$ cat src/rtl/ctrl_pkg.sv
// Shared constants for the ID-stage controller: opcodes, control-word layout, width codes, sequencer states.
// Purely declarative; no logic, no latency.
package ctrl_pkg;

   localparam int CTRL_W = 15;
   localparam int CNT_W  = 5;

   // Control word bit offsets, LSB first
   localparam int B_JAL      = 0;
   localparam int B_REGWRITE = 1;
   localparam int B_MEMTOREG = 2;
   localparam int B_WWIDTH   = 3;
   localparam int B_RWIDTH   = 5;
   localparam int B_WEN      = 7;
   localparam int B_REN      = 8;
   localparam int B_ALUSRC1  = 9;
   localparam int B_ALUSRC0  = 11;
   localparam int B_REGDST   = 12;
   localparam int B_REGSRC1  = 13;
   localparam int B_REGSRC0  = 14;

   localparam logic [1:0] WORD = 2'd0;
   localparam logic [1:0] HALF = 2'd1;
   localparam logic [1:0] BYTE = 2'd2;

   localparam logic [CTRL_W-1:0] BUBBLE = '0;

   localparam logic [5:0] OP_RTYPE  = 6'b000000;
   localparam logic [5:0] OP_REGIMM = 6'b000001;
   localparam logic [5:0] OP_J      = 6'b000010;
   localparam logic [5:0] OP_JAL    = 6'b000011;
   localparam logic [5:0] OP_BEQ    = 6'b000100;
   localparam logic [5:0] OP_BNE    = 6'b000101;
   localparam logic [5:0] OP_BLEZ   = 6'b000110;
   localparam logic [5:0] OP_BGTZ   = 6'b000111;
   localparam logic [5:0] OP_ADDI   = 6'b001000;
   localparam logic [5:0] OP_SLTI   = 6'b001010;
   localparam logic [5:0] OP_ANDI   = 6'b001100;
   localparam logic [5:0] OP_ORI    = 6'b001101;
   localparam logic [5:0] OP_XORI   = 6'b001110;
   localparam logic [5:0] OP_MUL    = 6'b011100;
   localparam logic [5:0] OP_LB     = 6'b100000;
   localparam logic [5:0] OP_LH     = 6'b100001;
   localparam logic [5:0] OP_LW     = 6'b100011;
   localparam logic [5:0] OP_SB     = 6'b101000;
   localparam logic [5:0] OP_SH     = 6'b101001;
   localparam logic [5:0] OP_SW     = 6'b101011;

   localparam logic [5:0] FN_SLL = 6'b000000;
   localparam logic [5:0] FN_SRL = 6'b000010;
   localparam logic [5:0] FN_JR  = 6'b001000;

   typedef enum logic {S_IDLE, S_MUL_BUSY} seq_state_t;

endpackage

$ cat src/rtl/ctrl_decode.sv
// Combinational opcode/funct decoder: control word, illegal flag and source-register usage.
// Zero latency; no flow control (an invalid slot decodes to an all-zero word).
module ctrl_decode
   import ctrl_pkg::*;
(
   input  logic [5:0]        opcode,
   input  logic [5:0]        funct,
   input  logic              id_valid,
   output logic [CTRL_W-1:0] ctrl,
   output logic              illegal,
   output logic              rs_used,
   output logic              rt_used
);

   logic [CTRL_W-1:0] c;
   logic              ill;
   logic              rs_u;
   logic              rt_u;

   always_comb begin
      c    = BUBBLE;
      ill  = 1'b0;
      rs_u = 1'b1;
      rt_u = 1'b0;
      case (opcode)
         OP_RTYPE: begin
            rt_u = 1'b1;
            if (funct != FN_JR) begin
               c[B_REGDST]   = 1'b1;
               c[B_MEMTOREG] = 1'b1;
               c[B_REGWRITE] = 1'b1;
               if (funct == FN_SLL || funct == FN_SRL) begin
                  rs_u          = 1'b0;
                  c[B_ALUSRC0]  = 1'b1;
               end
            end
         end
         OP_MUL: begin
            rt_u          = 1'b1;
            c[B_REGDST]   = 1'b1;
            c[B_MEMTOREG] = 1'b1;
            c[B_REGWRITE] = 1'b1;
         end
         OP_LW, OP_LH, OP_LB: begin
            c[B_ALUSRC1 +: 2] = 2'd1;
            c[B_REN]          = 1'b1;
            c[B_REGWRITE]     = 1'b1;
            c[B_RWIDTH +: 2]  = (opcode == OP_LW) ? WORD : (opcode == OP_LH) ? HALF : BYTE;
         end
         OP_SW, OP_SH, OP_SB: begin
            rt_u              = 1'b1;
            c[B_ALUSRC1 +: 2] = 2'd1;
            c[B_WEN]          = 1'b1;
            c[B_WWIDTH +: 2]  = (opcode == OP_SW) ? WORD : (opcode == OP_SH) ? HALF : BYTE;
         end
         OP_BEQ, OP_BNE: begin
            rt_u          = 1'b1;
            c[B_REGSRC0]  = 1'b1;
         end
         // Compare-against-zero branches take the second operand from $0
         OP_REGIMM, OP_BGTZ, OP_BLEZ: begin
            c[B_REGSRC0] = 1'b1;
            c[B_REGSRC1] = 1'b1;
         end
         OP_J: begin
            rs_u              = 1'b0;
            c[B_ALUSRC1 +: 2] = 2'd2;
         end
         OP_JAL: begin
            rs_u              = 1'b0;
            c[B_ALUSRC1 +: 2] = 2'd2;
            c[B_REGWRITE]     = 1'b1;
            c[B_JAL]          = 1'b1;
         end
         OP_ADDI, OP_ANDI, OP_ORI, OP_XORI, OP_SLTI: begin
            c[B_ALUSRC1 +: 2] = 2'd1;
            c[B_MEMTOREG]     = 1'b1;
            c[B_REGWRITE]     = 1'b1;
         end
         default: ill = 1'b1;
      endcase
      if (!id_valid || ill) begin
         c    = BUBBLE;
         rs_u = 1'b0;
         rt_u = 1'b0;
      end
   end

   assign ctrl    = c;
   assign illegal = ill & id_valid;
   assign rs_used = rs_u;
   assign rt_used = rt_u;

endmodule

$ cat src/rtl/ctrl_hazard_stage.sv
// ID/EX control register with load-use interlock, multi-cycle mul sequencer, external hold and flush.
// 1-cycle decode-to-EX latency; holds PC and IF/ID (PC_Write/IFID_Write low) on stall, mul busy or hazard.
module ctrl_hazard_stage
   import ctrl_pkg::*;
#(
   parameter int MUL_CYCLES = 3,
   parameter int REG_AW     = 5
)(
   input  logic              Clk,
   input  logic              Reset,
   input  logic [31:0]       Instruction,
   input  logic              ID_Valid,
   input  logic              Flush,
   input  logic              Ext_Stall,
   output logic [CTRL_W-1:0] Ctrl_EX,
   output logic [REG_AW-1:0] Dest_EX,
   output logic              Valid_EX,
   output logic              Illegal_EX,
   output logic              PC_Write,
   output logic              IFID_Write,
   output logic              Busy
);

   logic [5:0]        opcode;
   logic [REG_AW-1:0] rs, rt, rd;
   logic [CTRL_W-1:0] dec_ctrl;
   logic              dec_ill, rs_used, rt_used;
   logic [REG_AW-1:0] dec_dest;
   logic              hazard, mul_id;
   logic              unused_shamt;

   seq_state_t        state_q, state_d;
   logic [CNT_W-1:0]  cnt_q, cnt_d;
   logic [CTRL_W-1:0] ctrl_d;
   logic [REG_AW-1:0] dest_d;
   logic              valid_d, ill_d;

   assign opcode       = Instruction[31:26];
   assign rs           = REG_AW'(Instruction[25:21]);
   assign rt           = REG_AW'(Instruction[20:16]);
   assign rd           = REG_AW'(Instruction[15:11]);
   assign unused_shamt = ^Instruction[10:6];

   ctrl_decode u_decode (
      .opcode   (opcode),
      .funct    (Instruction[5:0]),
      .id_valid (ID_Valid),
      .ctrl     (dec_ctrl),
      .illegal  (dec_ill),
      .rs_used  (rs_used),
      .rt_used  (rt_used)
   );

   assign dec_dest = dec_ctrl[B_JAL]    ? REG_AW'(31) :
                     dec_ctrl[B_REGDST] ? rd : rt;

   assign mul_id = ID_Valid & (opcode == OP_MUL);

   assign hazard = Valid_EX & Ctrl_EX[B_REN] & (Dest_EX != '0) &
                   ((rs_used & (rs == Dest_EX)) | (rt_used & (rt == Dest_EX)));

   assign Busy       = (state_q == S_MUL_BUSY);
   assign PC_Write   = Flush | ~(Ext_Stall | Busy | hazard);
   assign IFID_Write = PC_Write;

   always_comb begin
      state_d = state_q;
      cnt_d   = cnt_q;
      ctrl_d  = Ctrl_EX;
      dest_d  = Dest_EX;
      valid_d = Valid_EX;
      ill_d   = Illegal_EX;
      if (Flush) begin
         ctrl_d  = BUBBLE;
         dest_d  = '0;
         valid_d = 1'b0;
         ill_d   = 1'b0;
         state_d = S_IDLE;
         cnt_d   = '0;
      end else if (Ext_Stall) begin
         state_d = state_q;
      end else if (state_q == S_MUL_BUSY) begin
         ctrl_d  = BUBBLE;
         dest_d  = '0;
         valid_d = 1'b0;
         ill_d   = 1'b0;
         cnt_d   = cnt_q - 1'b1;
         if (cnt_q == CNT_W'(1))
            state_d = S_IDLE;
      end else if (hazard) begin
         ctrl_d  = BUBBLE;
         dest_d  = '0;
         valid_d = 1'b0;
         ill_d   = 1'b0;
      end else begin
         ctrl_d  = dec_ctrl;
         dest_d  = dec_dest;
         valid_d = ID_Valid;
         ill_d   = dec_ill;
         // The mul itself issues now; the sequencer only blocks what follows it
         if (mul_id && MUL_CYCLES > 1) begin
            state_d = S_MUL_BUSY;
            cnt_d   = CNT_W'(MUL_CYCLES - 1);
         end
      end
   end

   always_ff @(posedge Clk or posedge Reset) begin
      if (Reset) begin
         state_q    <= S_IDLE;
         cnt_q      <= '0;
         Ctrl_EX    <= BUBBLE;
         Dest_EX    <= '0;
         Valid_EX   <= 1'b0;
         Illegal_EX <= 1'b0;
      end else begin
         state_q    <= state_d;
         cnt_q      <= cnt_d;
         Ctrl_EX    <= ctrl_d;
         Dest_EX    <= dest_d;
         Valid_EX   <= valid_d;
         Illegal_EX <= ill_d;
      end
   end

endmodule

$ cat config.mk
export PLATFORM = ihp-sg13g2
export DESIGN_NAME = ctrl_hazard_stage
export DESIGN_NICKNAME = d
export VERILOG_FILES = /design/src/rtl/ctrl_pkg.sv /design/src/rtl/ctrl_decode.sv /design/src/rtl/ctrl_hazard_stage.sv
export SDC_FILE = /design/constraint.sdc
export NUM_CORES = 1
export LEC_CHECK = 0
export BUFFER_PORTS_ARGS = -buffer_cell sg13g2_buf_2
export CAP_MARGIN = 20
export CELL_PAD_IN_SITES_DETAIL_PLACEMENT = 0
export CELL_PAD_IN_SITES_GLOBAL_PLACEMENT = 1
export CORE_ASPECT_RATIO = 0.9
export CORE_MARGIN = 22
export CORE_UTILIZATION = 43
export CTS_BUF_LIST = sg13g2_buf_4 sg13g2_buf_8
export CTS_CLUSTER_SIZE = 6
export DETAILED_ROUTE_END_ITERATION = 6
export MAX_ROUTING_LAYER = Metal4
export PLACE_DENSITY = 0.85
export SKIP_LAST_GASP = 1
export SLEW_MARGIN = 30
export SYNTH_ARGS = -nofsm -noshare
export SYNTH_HDL_FRONTEND = slang
export SYNTH_HIERARCHICAL = 1
export SYNTH_SLANG_ARGS = --single-unit
$ cat constraint.sdc
create_clock -name Clk -period 1.74 [get_ports Clk]
set_clock_uncertainty 0.1 [all_clocks]
set_input_delay 0.174 -clock Clk [delete_from_list [all_inputs] [get_ports Clk]]
set_output_delay 0.174 -clock Clk [all_outputs]
set_load 0.02 [all_outputs]
Word level (Yosys, flattened, before mapping). Cells that the tools add are included.

Add/subtract/negate cells: 1. Bitwise operators: 12. Muxes and demuxes: 56. Equal/unequal tests: 26. Reduce and logical (&&, ||, !) cells: 18.

Operator list (number): 15-bit 2-to-1 mux (5); 5-bit 2-to-1 mux (11); 6-bit equality test, second input constant (6); 6-bit by 4-bit equality test with 1-bit output, second input constant (5); 1-bit 2-to-1 mux (27); 6-bit by 3-bit equality test with 1-bit output, second input constant (4); 20-bit OR reduction (1); 6-bit by 2-bit equality test with 1-bit output, second input constant (3); 2-bit 2-to-1 mux (8); 6-bit zero test (2); 11-bit OR reduction (1); 5-bit equality test (2); 10-bit OR reduction (1); 3-bit OR reduction (3); 1-bit case mux with 2 select lines (4); 1-bit bitwise AND (7); 7-bit OR reduction (1); 6-bit by 1-bit equality test with 1-bit output, second input constant (1); 6-bit by 5-bit equality test with 1-bit output, second input constant (1); 6-bit by 4-bit inequality test with 1-bit output, second input constant (1); 6-bit OR reduction (1); 5-bit by 1-bit equality test with 1-bit output, second input constant (1); 5-bit nonzero test (1); 5-bit OR reduction (1); 11 further kinds (15).

Logic and storage cells: 119. Output and inout bits: 25. Register bits: 28. Input port bits: 37.

Depth between registers and ports, before layout. Gate-level depths: netlist (run 1).

Depth after elaboration: 13. Mapped depth: 11. Depth with buffers taken out: 9.

By module. The synthesis (run 1) kept the hierarchy.

Modules (own cells, without submodules): ctrl_hazard_stage (area each 2777.8 sq um, cells each 159, sequential area each 1371.7 sq um, instances 1); ctrl_decode (area each 867.3 sq um, cells each 76, sequential area each 0.0 sq um, instances 1).

Least setup slack after synthesis (run 1). OpenSTA, ideal clock, no wires.

Kind: input-to-output. Start: in Instruction[27]. End: out PC_Write. Path slack: 0.147 ns. Buffers on the path: 2. Stages: 11. Arrival: 1.319 ns. Required time: 1.466 ns. Cells stage by stage: buf_8 -> nand3b_1 -> nor2b_1 -> nand2_1 -> a221oi_1 -> and2_1 -> a22oi_1 -> nor2_2 -> nor3_1 -> or2_1 -> buf_1.

Longest elaborated chain between the ends: 11. Elaborated cells between the ends (all ways): 36. Those cells by class: eq/ne: 19; mux: 5; bitwise: 7; reduce/logical: 5.

RTL lines: start: declaration (RTL line ctrl_hazard_stage.sv:11) `input logic [31:0] Instruction,`; 6-bit by 5-bit equality test with 1-bit output (tied with other cells) (RTL line ctrl_decode.sv:25) `case (opcode)`; 20-bit OR reduction (no line); 1-bit 2-to-1 mux (RTL line ctrl_decode.sv:25); 1-bit logical OR (RTL line ctrl_decode.sv:82) `if (!id_valid || ill) begin`; 1-bit 2-to-1 mux (*) (RTL line ctrl_decode.sv:82); net rt_used (RTL line ctrl_hazard_stage.sv:27) `logic dec_ill, rs_used, rt_used;`; 1-bit bitwise AND (*) (RTL line ctrl_hazard_stage.sv:60) `((rs_used & (rs == Dest_EX)) | (rt_used & (rt == Dest_EX)));`; 1-bit bitwise OR (*) (RTL line ctrl_hazard_stage.sv:60); 1-bit bitwise AND (*) (RTL line ctrl_hazard_stage.sv:59) `assign hazard = Valid_EX & Ctrl_EX[B_REN] & (Dest_EX != '0) &`; 1-bit bitwise OR (*) (RTL line ctrl_hazard_stage.sv:63) `assign PC_Write = Flush | ~(Ext_Stall | Busy | hazard);`; 1-bit inverter (*) (RTL line ctrl_hazard_stage.sv:63); 1-bit bitwise OR (*) (RTL line ctrl_hazard_stage.sv:63); end: declaration (RTL line ctrl_hazard_stage.sv:19) `output logic PC_Write,`.

Mark *: on every way through the listed nets, which the timed path passes. The rest lies on a longest branch.

Worst setup path in the final report (run 1).
Start: in Instruction[29]. End: out IFID_Write.

Longest elaborated chain between the ends: 11. Elaborated cells between the ends (all ways): 36. Those cells by class: eq/ne: 19; mux: 5; bitwise: 7; reduce/logical: 5.

RTL lines: 6-bit by 5-bit equality test with 1-bit output (tied with other cells) (RTL line ctrl_decode.sv:25); 20-bit OR reduction (no line); 1-bit 2-to-1 mux (RTL line ctrl_decode.sv:25); 1-bit logical OR (RTL line ctrl_decode.sv:82); 1-bit 2-to-1 mux (*) (RTL line ctrl_decode.sv:82); net rt_used (RTL line ctrl_hazard_stage.sv:27); 1-bit bitwise AND (*) (RTL line ctrl_hazard_stage.sv:60); 1-bit bitwise OR (*) (RTL line ctrl_hazard_stage.sv:60); 1-bit bitwise AND (*) (RTL line ctrl_hazard_stage.sv:59); 1-bit bitwise OR (*) (RTL line ctrl_hazard_stage.sv:63); 1-bit inverter (*) (RTL line ctrl_hazard_stage.sv:63); 1-bit bitwise OR (*) (RTL line ctrl_hazard_stage.sv:63); end: declaration (RTL line ctrl_hazard_stage.sv:20) `output logic IFID_Write,`.

Marks and branches as above.

==> flow_summary.ini, run 1 <==
[power]
cellInternalPower_mw = 1.09
comb_power_share_pct = 14.9
netSwitchingFraction_pct = 17.5
power.share.clock_pct = 17.7
p_leak_nw = 241
switching_power_mw = 0.231
power_frac_seq_pct = 67.4
p_per_area_nw_per_um2 = 289
vdd_drop_max_uv = 3160

[placed_design]
gp_congestion = 0.676
place_inst = 326
dp_hpwl_mm = 6.62
portBuffers = 56

[grt]
grt_overflow = 0
grt_pass1_wl_mm = 12.9
grt_max_degree = 9
antenna_found_initial = 0
grtUsageTotal_pct = 8.46
grt_pass1_vias = 2113

[finish]
fin_cells = 334
syn_to_final_growth_pct = 25.3
layout.nets = 373
finalCoreUtilization_pct = 56.7
fillCellCount = 469
drive_gt1_share_pct = 24.6
layout_commonest_cell = buf_2
final_cell_mix = buf_2 (56), buf_1 (43), and2_1 (29), dfrbpq_1 (28), a21o_1 (25)
antenna_cells = 0

[outcome]
status = complete, no violations

[setup_path]
crit_path_cell_trace = buf_16 -> nor2b_2 -> a221oi_1 -> nand2_1 -> a221oi_1 -> and2_1 -> a22oi_1 -> nor2_2 -> nor3_2 -> or2_1 -> buf_8
required_ns = 1.47
critPathLaunchType = input port
cpMaxStageDelayCell = a221oi_1
worstPathArrival_ns = 1.39
cpLargestDelayFamily = simple AND/OR/NAND/NOR gates
cpMostUsedCell = a221oi_1
path_class = in2out
worst_path_largest_cell_delay_ns = 0.20
cp-end-kind = primary output
critPathMaxFanout = 5
critPathBufInv = 2

[synth]
yosysSeqAreaShare_pct = 37.6
syn_area_per_cell_um2 = 15.5
synth_area_leader_cell = dfrbpq_1
synth_nets = 272
syn_inst = 235
syn-cell-area_um2 = 3650
yosys.cell_types.count = 29
synth_area_leaders = dfrbpq_1 (38%), a21o_1 (8.7%), and2_1 (7.2%)
synth-seq-cells = 28
yosys_warnings = 4
synth_top_area_share_pct = 37.6

[clock_network]
clk_pin_slew_ns = 0.05
clock_sinks = 28
cts_buffer_depth = 2
clock_latency_ns = 0.20
cts-buffers-inserted = 5
root_buffer = buf_4
hold_buffers = 0
htreeDepth = 2
cts_tree = done

[sta]
setup_viol = 0
final.setup.tns_ns = 0
slew_violations = 0
rsz0062_at_grt = true
hold_viol_final = 0
post-route-period-util_pct = 95.6
tightest_slew_ns = 0.285
whs_ns = 0.123
post-route-min-period_ns = 1.66
max_freq_mhz = 601
slew-limit-headroom_pct = 88.6
drv_fanout = 0

[floorplanning]
io_pins = 62
start_util_pct = 45.2
core_area_um2 = 8060
die_y_um = 131
die_x_um = 141
dieArea_um2 = 18500
well_tap_count = 0
num_rows = 22

[routing]
vias = 1938
routedWlPerCell_um = 24.3
drt_iter0_drc = 97
firstDrtPassIters = 4
wl_metal4_um = 196
final_antenna_net_count = 0
dr_wl_metal3_mm = 3.81
wirelength_mm = 8.12
drc_errors = 0
drt-metal2-wl_mm = 4.12
viasPerCell = 5.80

[job]
cap_viol_max_count = 0

[hold_path]
hold_path.class = in2reg
==> metrics by stage <==
| step | worst slack (ns) | cell area, µm² | power [mW] |
|---|---|---|---|
| 4_1_cts | 0.0475 | 4410 | 1.31 |
| 3_3_place_gp | 0.0191 | 4340 | 1.08 |
| 3_5_place_dp | -0.0309 | 4340 | 1.08 |
| 5_1_grt | -0.0552 | 4570 | 1.36 |
| 6_report | 0.0769 | 4570 | 1.32 |
| 2_1_floorplan | 0.147 | 3650 | 1.01 |
==> flip-flops by register name, indices dropped and copies added, names as in the netlist <==
name	cells
Busy	1
Ctrl_EX	15
Dest_EX	5
Illegal_EX	1
Valid_EX	1
cnt_q	5
==> cells by family (layout without fill, tap and decap cells) <==
kind of cell	Yosys count	in the layout	synth area share, %
flip-flops	28	28	37.6
multiplexers	6	6	2.99
buffers and inverters	28	127	8.36
AND/OR/NAND/NOR	114	114	31.0
XOR/XNOR	11	11	4.38
AO/OA/AOI/OAI	48	48	15.7
==> worst paths after layout <==
check                      cells after the start     endpoint  slack, ns             from
min reg2reg                                    2     cnt_q[3]       0.25         cnt_q[3]
max in group asynchronous                      4   Dest_EX[0]       0.93            Reset
min in group asynchronous                      2  Ctrl_EX[12]       0.16            Reset
min                                            2     Valid_EX       0.12         ID_Valid
max                                           11   IFID_Write       0.08  Instruction[29]
max reg2reg                                    9   Ctrl_EX[1]       0.27       Dest_EX[3]
==> cells in the mapped netlist, drive strengths merged <==
cell    instances
nor4           16
nor2           10
o21ai           8
mux2            6
a221oi          7
nand3b          7
nand2           7
and2           29
a22oi           1
a21o           25
xnor2           3
or4             1
inv            14
nor2b           7
or2             6
nand4           2
dfrbpq         28
buf            14
nand3           3
nand2b          9
xor2            8
a21oi           7
nor3           17
==> layout make-up <==
cell class / instances / area [µm²] / share of cell area, %
Clock buffer: 5 / 72.6 / 1.59
Inverter: 14 / 76.2 / 1.67
Multi-Input combinational cell: 179 / 1990 / 43.6
Sequential cell: 28 / 1370 / 30.0
Timing Repair Buffer: 108 / 1060 / 23.2
==> power by group through the flow <==
stage	sequential, mW	clock [mW]	combinational (mW)
global placement	0.901	0	0.180
floorplan	0.905	0	0.106
finish	0.889	0.233	0.197
detailed placement	0.901	0	0.183
global route	0.889	0.259	0.216
CTS	0.889	0.239	0.184
==> what timing repair did <==
action	CTS	global route
resized for setup	0	14
setup buffers	0	3
setup endpoints to repair	0	2
==> per-layer routing <==
| layer | vias up | share of wire, % | GRT usage [%] |
|---|---|---|---|
| Metal1 | 1047 | - | - |
| Metal2 | 858 | 51 | 14.6 |
| Metal3 | 33 | 47 | 10.3 |
| Metal4 | 0 | 2.4 | 0 |
| Metal5 | - | 0 | - |
(Power assumes the default switching activity.)
==> run 2: changes to the inputs <==
--- a/config.mk
+++ b/config.mk
@@ -11,12 +11,12 @@
 export CELL_PAD_IN_SITES_GLOBAL_PLACEMENT = 1
 export CORE_ASPECT_RATIO = 0.9
 export CORE_MARGIN = 22
-export CORE_UTILIZATION = 43
-export CTS_BUF_LIST = sg13g2_buf_4 sg13g2_buf_8
+export CORE_UTILIZATION = 42
+export CTS_BUF_LIST = sg13g2_buf_16
 export CTS_CLUSTER_SIZE = 6
 export DETAILED_ROUTE_END_ITERATION = 6
 export MAX_ROUTING_LAYER = Metal4
-export PLACE_DENSITY = 0.85
+export PLACE_DENSITY_LB_ADDON = 0.1
 export SKIP_LAST_GASP = 1
 export SLEW_MARGIN = 30
 export SYNTH_ARGS = -nofsm -noshare
==> flow_summary.ini, run 2 (synthesized netlist as in run 1, its figures left out) <==
[finish]
syn_to_final_growth_pct = 30.7
fin_cells = 343
layout.nets = 382
fillCellCount = 504
drive_gt1_share_pct = 24.5
antenna_cells = 0
final_cell_mix = buf_2 (57), buf_1 (52), and2_1 (29), dfrbpq_1 (28), a21o_1 (25)
largest_register = Ctrl_EX
largest_reg_flops = 15
layout_commonest_cell = buf_2
top_regs = Ctrl_EX (15), Dest_EX (5), cnt_q (5)

[power]
power.share.clock_pct = 35.3
comb_power_share_pct = 11.7
p_per_area_nw_per_um2 = 354
power.total_mw = 1.69
vdd_drop_max_uv = 2660
power_frac_seq_pct = 53.0
netSwitchingFraction_pct = 16.9
switching_power_mw = 0.285
cellInternalPower_mw = 1.40
p_leak_nw = 260

[sta]
post-route-min-period_ns = 1.71
slew-limit-headroom_pct = 86.5
post-route-period-util_pct = 98.4
final.setup.tns_ns = 0
drv_fanout = 0
fin_ws_ns = 0.0285
slew_violations = 0
hold_viol_final = 0
setup_viol = 0
tightest_slew_ns = 0.338
rsz0062_at_grt = true
max_freq_mhz = 584

[setup_path]
worst_path_largest_cell_delay_ns = 0.18
crit_path_cell_trace = buf_16 -> buf_4 -> buf_1 -> nor4_2 -> o21ai_1 -> a221oi_1 -> and2_1 -> a22oi_1 -> nor2_2 -> nor3_2 -> or2_1 -> buf_8
cpMaxStageDelayCell = a221oi_1
cp-end-kind = primary output
critPathMaxFanout = 5
critPathLaunchType = input port
worstPathArrival_ns = 1.44
required_ns = 1.47
path_class = in2out

[clock_network]
root_buffer = buf_16
cts_tree = done
cts_buffer_depth = 2
clock_latency_ns = 0.14
htreeDepth = 2
clock_sinks = 28
clk_pin_slew_ns = 0.02
cts-buffers-inserted = 5

[grt]
grt_overflow = 0
grtUsageTotal_pct = 8.56
grt_pass1_vias = 2047
antenna_found_initial = 0
grt_max_degree = 9
grt_pass1_wl_mm = 12.9

[routing]
viasPerCell = 5.52
routedWlPerCell_um = 24.1
drc_errors = 0
firstDrtPassIters = 4
vias = 1893
wirelength_mm = 8.27
drt_iter0_drc = 59
final_antenna_net_count = 0

[floorplanning]
die_x_um = 142
dieArea_um2 = 18800
die_y_um = 132
io_pins = 62
well_tap_count = 0
num_rows = 23
start_util_pct = 42.8
core_area_um2 = 8510

[outcome]
status = complete, no violations

[placed_design]
portBuffers = 56
post-place-ws_ns = -0.0671
place_inst = 331
gp_congestion = 0.670
dp_hpwl_mm = 6.65

[hold_path]
hold_path.class = in2reg

[job]
cap_viol_max_count = 0
## run 2: changes by cell type in the layout (fill, tap and decap cells not counted), sizes merged
cell	delta
buf	+9
## run 2: timing repair
action                                  CTS  global route
resized for setup                         0            18
pin swaps                                 1            10
hold buffers                              0             0
setup buffers                             0             8
endpoints found under the setup margin    2            24
hold endpoints to repair                  0             0
gates cloned                              0             0
## run 2: stage by stage
step	area [µm²]	hold WS, ns	utilization, %
CTS	4550	0.0861	53.5
finish	4760	0.0949	56.0
detailed placement	4330	0.235	50.8
global placement	4330	0.228	50.8
floorplan	3650	0.198	-
global route	4760	0.0952	56.0
## run 2: path summary, 6_finish.rpt
path                       slack, ns     endpoint  cells past startpoint       startpoint
min in group asynchronous       0.31  Ctrl_EX[12]                      2            Reset
min reg2reg                     0.24     cnt_q[4]                      2         cnt_q[4]
max                             0.03     PC_Write                     12  Instruction[29]
min                             0.09     cnt_q[3]                      2            Flush
max in group asynchronous       0.96   Ctrl_EX[6]                      3            Reset
max reg2reg                     0.23   Ctrl_EX[1]                      9       Dest_EX[2]
## run 2: worst max-delay path: cells and delay by family
family          cells  cell delay [ns]
compound gates      3             0.39
buf+inv             4             0.31
simple gates        5             0.56
## run 2: per-layer routing
layer | global-route usage [%] | vias to the layer above | wire (µm)
Metal1 | - | 1064 | -
Metal2 | 14.5 | 813 | 4270
Metal3 | 10.6 | 16 | 3900
Metal4 | 0 | 0 | 102
Metal5 | - | - | 0
## run 2: final cells by class
| cell class | instances | area [µm²] | area share [%] |
|---|---|---|---|
| clock buffers | 5 | 227 | 4.76 |
| inverters | 14 | 76.2 | 1.60 |
| multi-input cells | 179 | 2010 | 42.2 |
| flip-flops and latches | 28 | 1370 | 28.8 |
| repair buffers | 117 | 1080 | 22.6 |
## run 2: power groups by stage
| stage | Clock [mW] | Combinational (mW) | Sequential (mW) |
|---|---|---|---|
| finish | 0.597 | 0.198 | 0.894 |
| floorplan | 0 | 0.106 | 0.905 |
| global route | 0.627 | 0.217 | 0.895 |
| CTS | 0.606 | 0.180 | 0.894 |
| global placement | 0 | 0.178 | 0.901 |
| detailed placement | 0 | 0.179 | 0.901 |
==> run 3: changes to the inputs <==
--- a/config.mk
+++ b/config.mk
@@ -7,16 +7,14 @@
 export LEC_CHECK = 0
 export BUFFER_PORTS_ARGS = -buffer_cell sg13g2_buf_2
 export CAP_MARGIN = 20
-export CELL_PAD_IN_SITES_DETAIL_PLACEMENT = 0
-export CELL_PAD_IN_SITES_GLOBAL_PLACEMENT = 1
 export CORE_ASPECT_RATIO = 0.9
 export CORE_MARGIN = 22
-export CORE_UTILIZATION = 42
+export CORE_UTILIZATION = 50
 export CTS_BUF_LIST = sg13g2_buf_16
 export CTS_CLUSTER_SIZE = 6
 export DETAILED_ROUTE_END_ITERATION = 6
 export MAX_ROUTING_LAYER = Metal4
-export PLACE_DENSITY_LB_ADDON = 0.1
+export PLACE_DENSITY = 0.77
 export SKIP_LAST_GASP = 1
 export SLEW_MARGIN = 30
 export SYNTH_ARGS = -nofsm -noshare
==> flow_summary.ini, run 3 (synthesized netlist as in run 1, its figures left out) <==
[floorplanning]
well_tap_count = 0
num_rows = 21
io_pins = 62
core_area_um2 = 7130
die_x_um = 134
die_y_um = 125
dieArea_um2 = 16800
start_util_pct = 51.2

[outcome]
status = finished with violations
violations = negative setup slack

[finish]
layout_commonest_cell = buf_2
fillCellCount = 367
largest_reg_flops = 15
top_regs = Ctrl_EX (15), Dest_EX (5), cnt_q (5)
final_cell_mix = buf_2 (54), buf_1 (38), and2_1 (29), dfrbpq_1 (28), a21o_1 (25)
layout.nets = 367
antenna_cells = 0
drive_gt1_share_pct = 25.3
largest_register = Ctrl_EX
syn_to_final_growth_pct = 29.0

[sta]
setup_viol = 2
post-route-min-period_ns = 1.75
final.setup.tns_ns = -0.0188
fin_ws_ns = -0.00981
hold_viol_final = 0
drv_fanout = 0
tightest_slew_ns = 0.288
whs_ns = 0.180
post-route-period-util_pct = 101
rsz0062_at_grt = true
slew-limit-headroom_pct = 88.5
slew_violations = 0
max_freq_mhz = 571

[routing]
vias = 2065
final_antenna_net_count = 0
firstDrtPassIters = 4
wirelength_mm = 8.82
viasPerCell = 6.30
routedWlPerCell_um = 26.9
drt_iter0_drc = 113
drc_errors = 0

[grt]
grt_max_degree = 9
grt_pass1_wl_mm = 12.5
grt_overflow = 0
grtUsageTotal_pct = 9.26
grt_pass1_vias = 2047
antenna_found_initial = 0

[hold_path]
hold_path.class = in2reg

[power]
vdd_drop_max_uv = 3250
p_per_area_nw_per_um2 = 359
p_leak_nw = 183

[setup_path]
critPathLaunchType = input port
cp-end-kind = primary output
required_ns = 1.47
worst_path_largest_cell_delay_ns = 0.21
cpMaxStageDelayCell = a221oi_1
path_class = in2out
cpLargestDelayFamily = simple AND/OR/NAND/NOR gates
critPathMaxFanout = 3
cpMostUsedCell = a221oi_1
worstPathArrival_ns = 1.48
crit_path_cell_trace = buf_16 -> nor2b_2 -> a221oi_1 -> nand2_1 -> a221oi_1 -> and2_1 -> a22oi_1 -> nor2_2 -> nor3_2 -> or2_1 -> buf_8
critPathBufInv = 2

[clock_network]
htreeDepth = 2
cts_buffer_depth = 2
clock_latency_ns = 0.13
clk_pin_slew_ns = 0.02
root_buffer = buf_16
cts_tree = done
hold_buffers = 0
clock_sinks = 28
cts-buffers-inserted = 5

[job]
cap_viol_max_count = 0

[placed_design]
gp_congestion = 0.697
dp_hpwl_mm = 6.33
portBuffers = 56
-- run 3: where the power goes --
part | switching (mW) | internal [mW]
Sequential | 0.00850 | 0.886
Clock | 0.170 | 0.418
Combinational | 0.104 | 0.101
-- run 3: path summary, 6_finish.rpt --
path / startpoint / endpoint / slack, ns / depth (start not counted)
worst max register to register: Dest_EX[3] / Ctrl_EX[5] / 0.37 / 8
worst min register to register: cnt_q[4] / cnt_q[4] / 0.23 / 2
max in group asynchronous: Reset / cnt_q[4] / 0.92 / 3
worst max-delay path: Instruction[29] / IFID_Write / -0.01 / 11
worst min-delay path: ID_Valid / Valid_EX / 0.18 / 2
min in group asynchronous: Reset / Dest_EX[4] / 0.30 / 2
-- run 3: repair_timing --
item	in CTS	in global routing
setup endpoints to repair	0	7
resized for setup	0	18
setup buffers	0	4
-- run 3: metal layers --
layer	vias up	GRT usage (%)	wire, µm
Metal1	1041	-	-
Metal3	109	11.3	3960
Metal5	-	-	0
Metal4	0	0	819
Metal2	915	15.9	4040
-- run 3: layout make-up --
cell class	instances	area, µm²	share of cell area (%)
sequential	28	1370	29.2
clock buffer	5	227	4.82
inverter	14	76.2	1.62
timing repair buffer	102	1020	21.7
multi-input combinational	179	2010	42.7
-- run 3: metrics by stage --
step | instances | power [mW] | utilization [%] | area [µm²] | setup WS (ns)
floorplan | 235 | 1.01 | - | 3650 | 0.147
global placement | 319 | 1.08 | 60.0 | 4270 | 0.000420
detailed placement | 319 | 1.08 | 60.0 | 4270 | -0.00826
CTS | 324 | 1.67 | 63.2 | 4500 | 0.0254
global route | 328 | 1.73 | 66.0 | 4700 | -0.0960
finish | 328 | 1.69 | 66.0 | 4700 | -0.00981
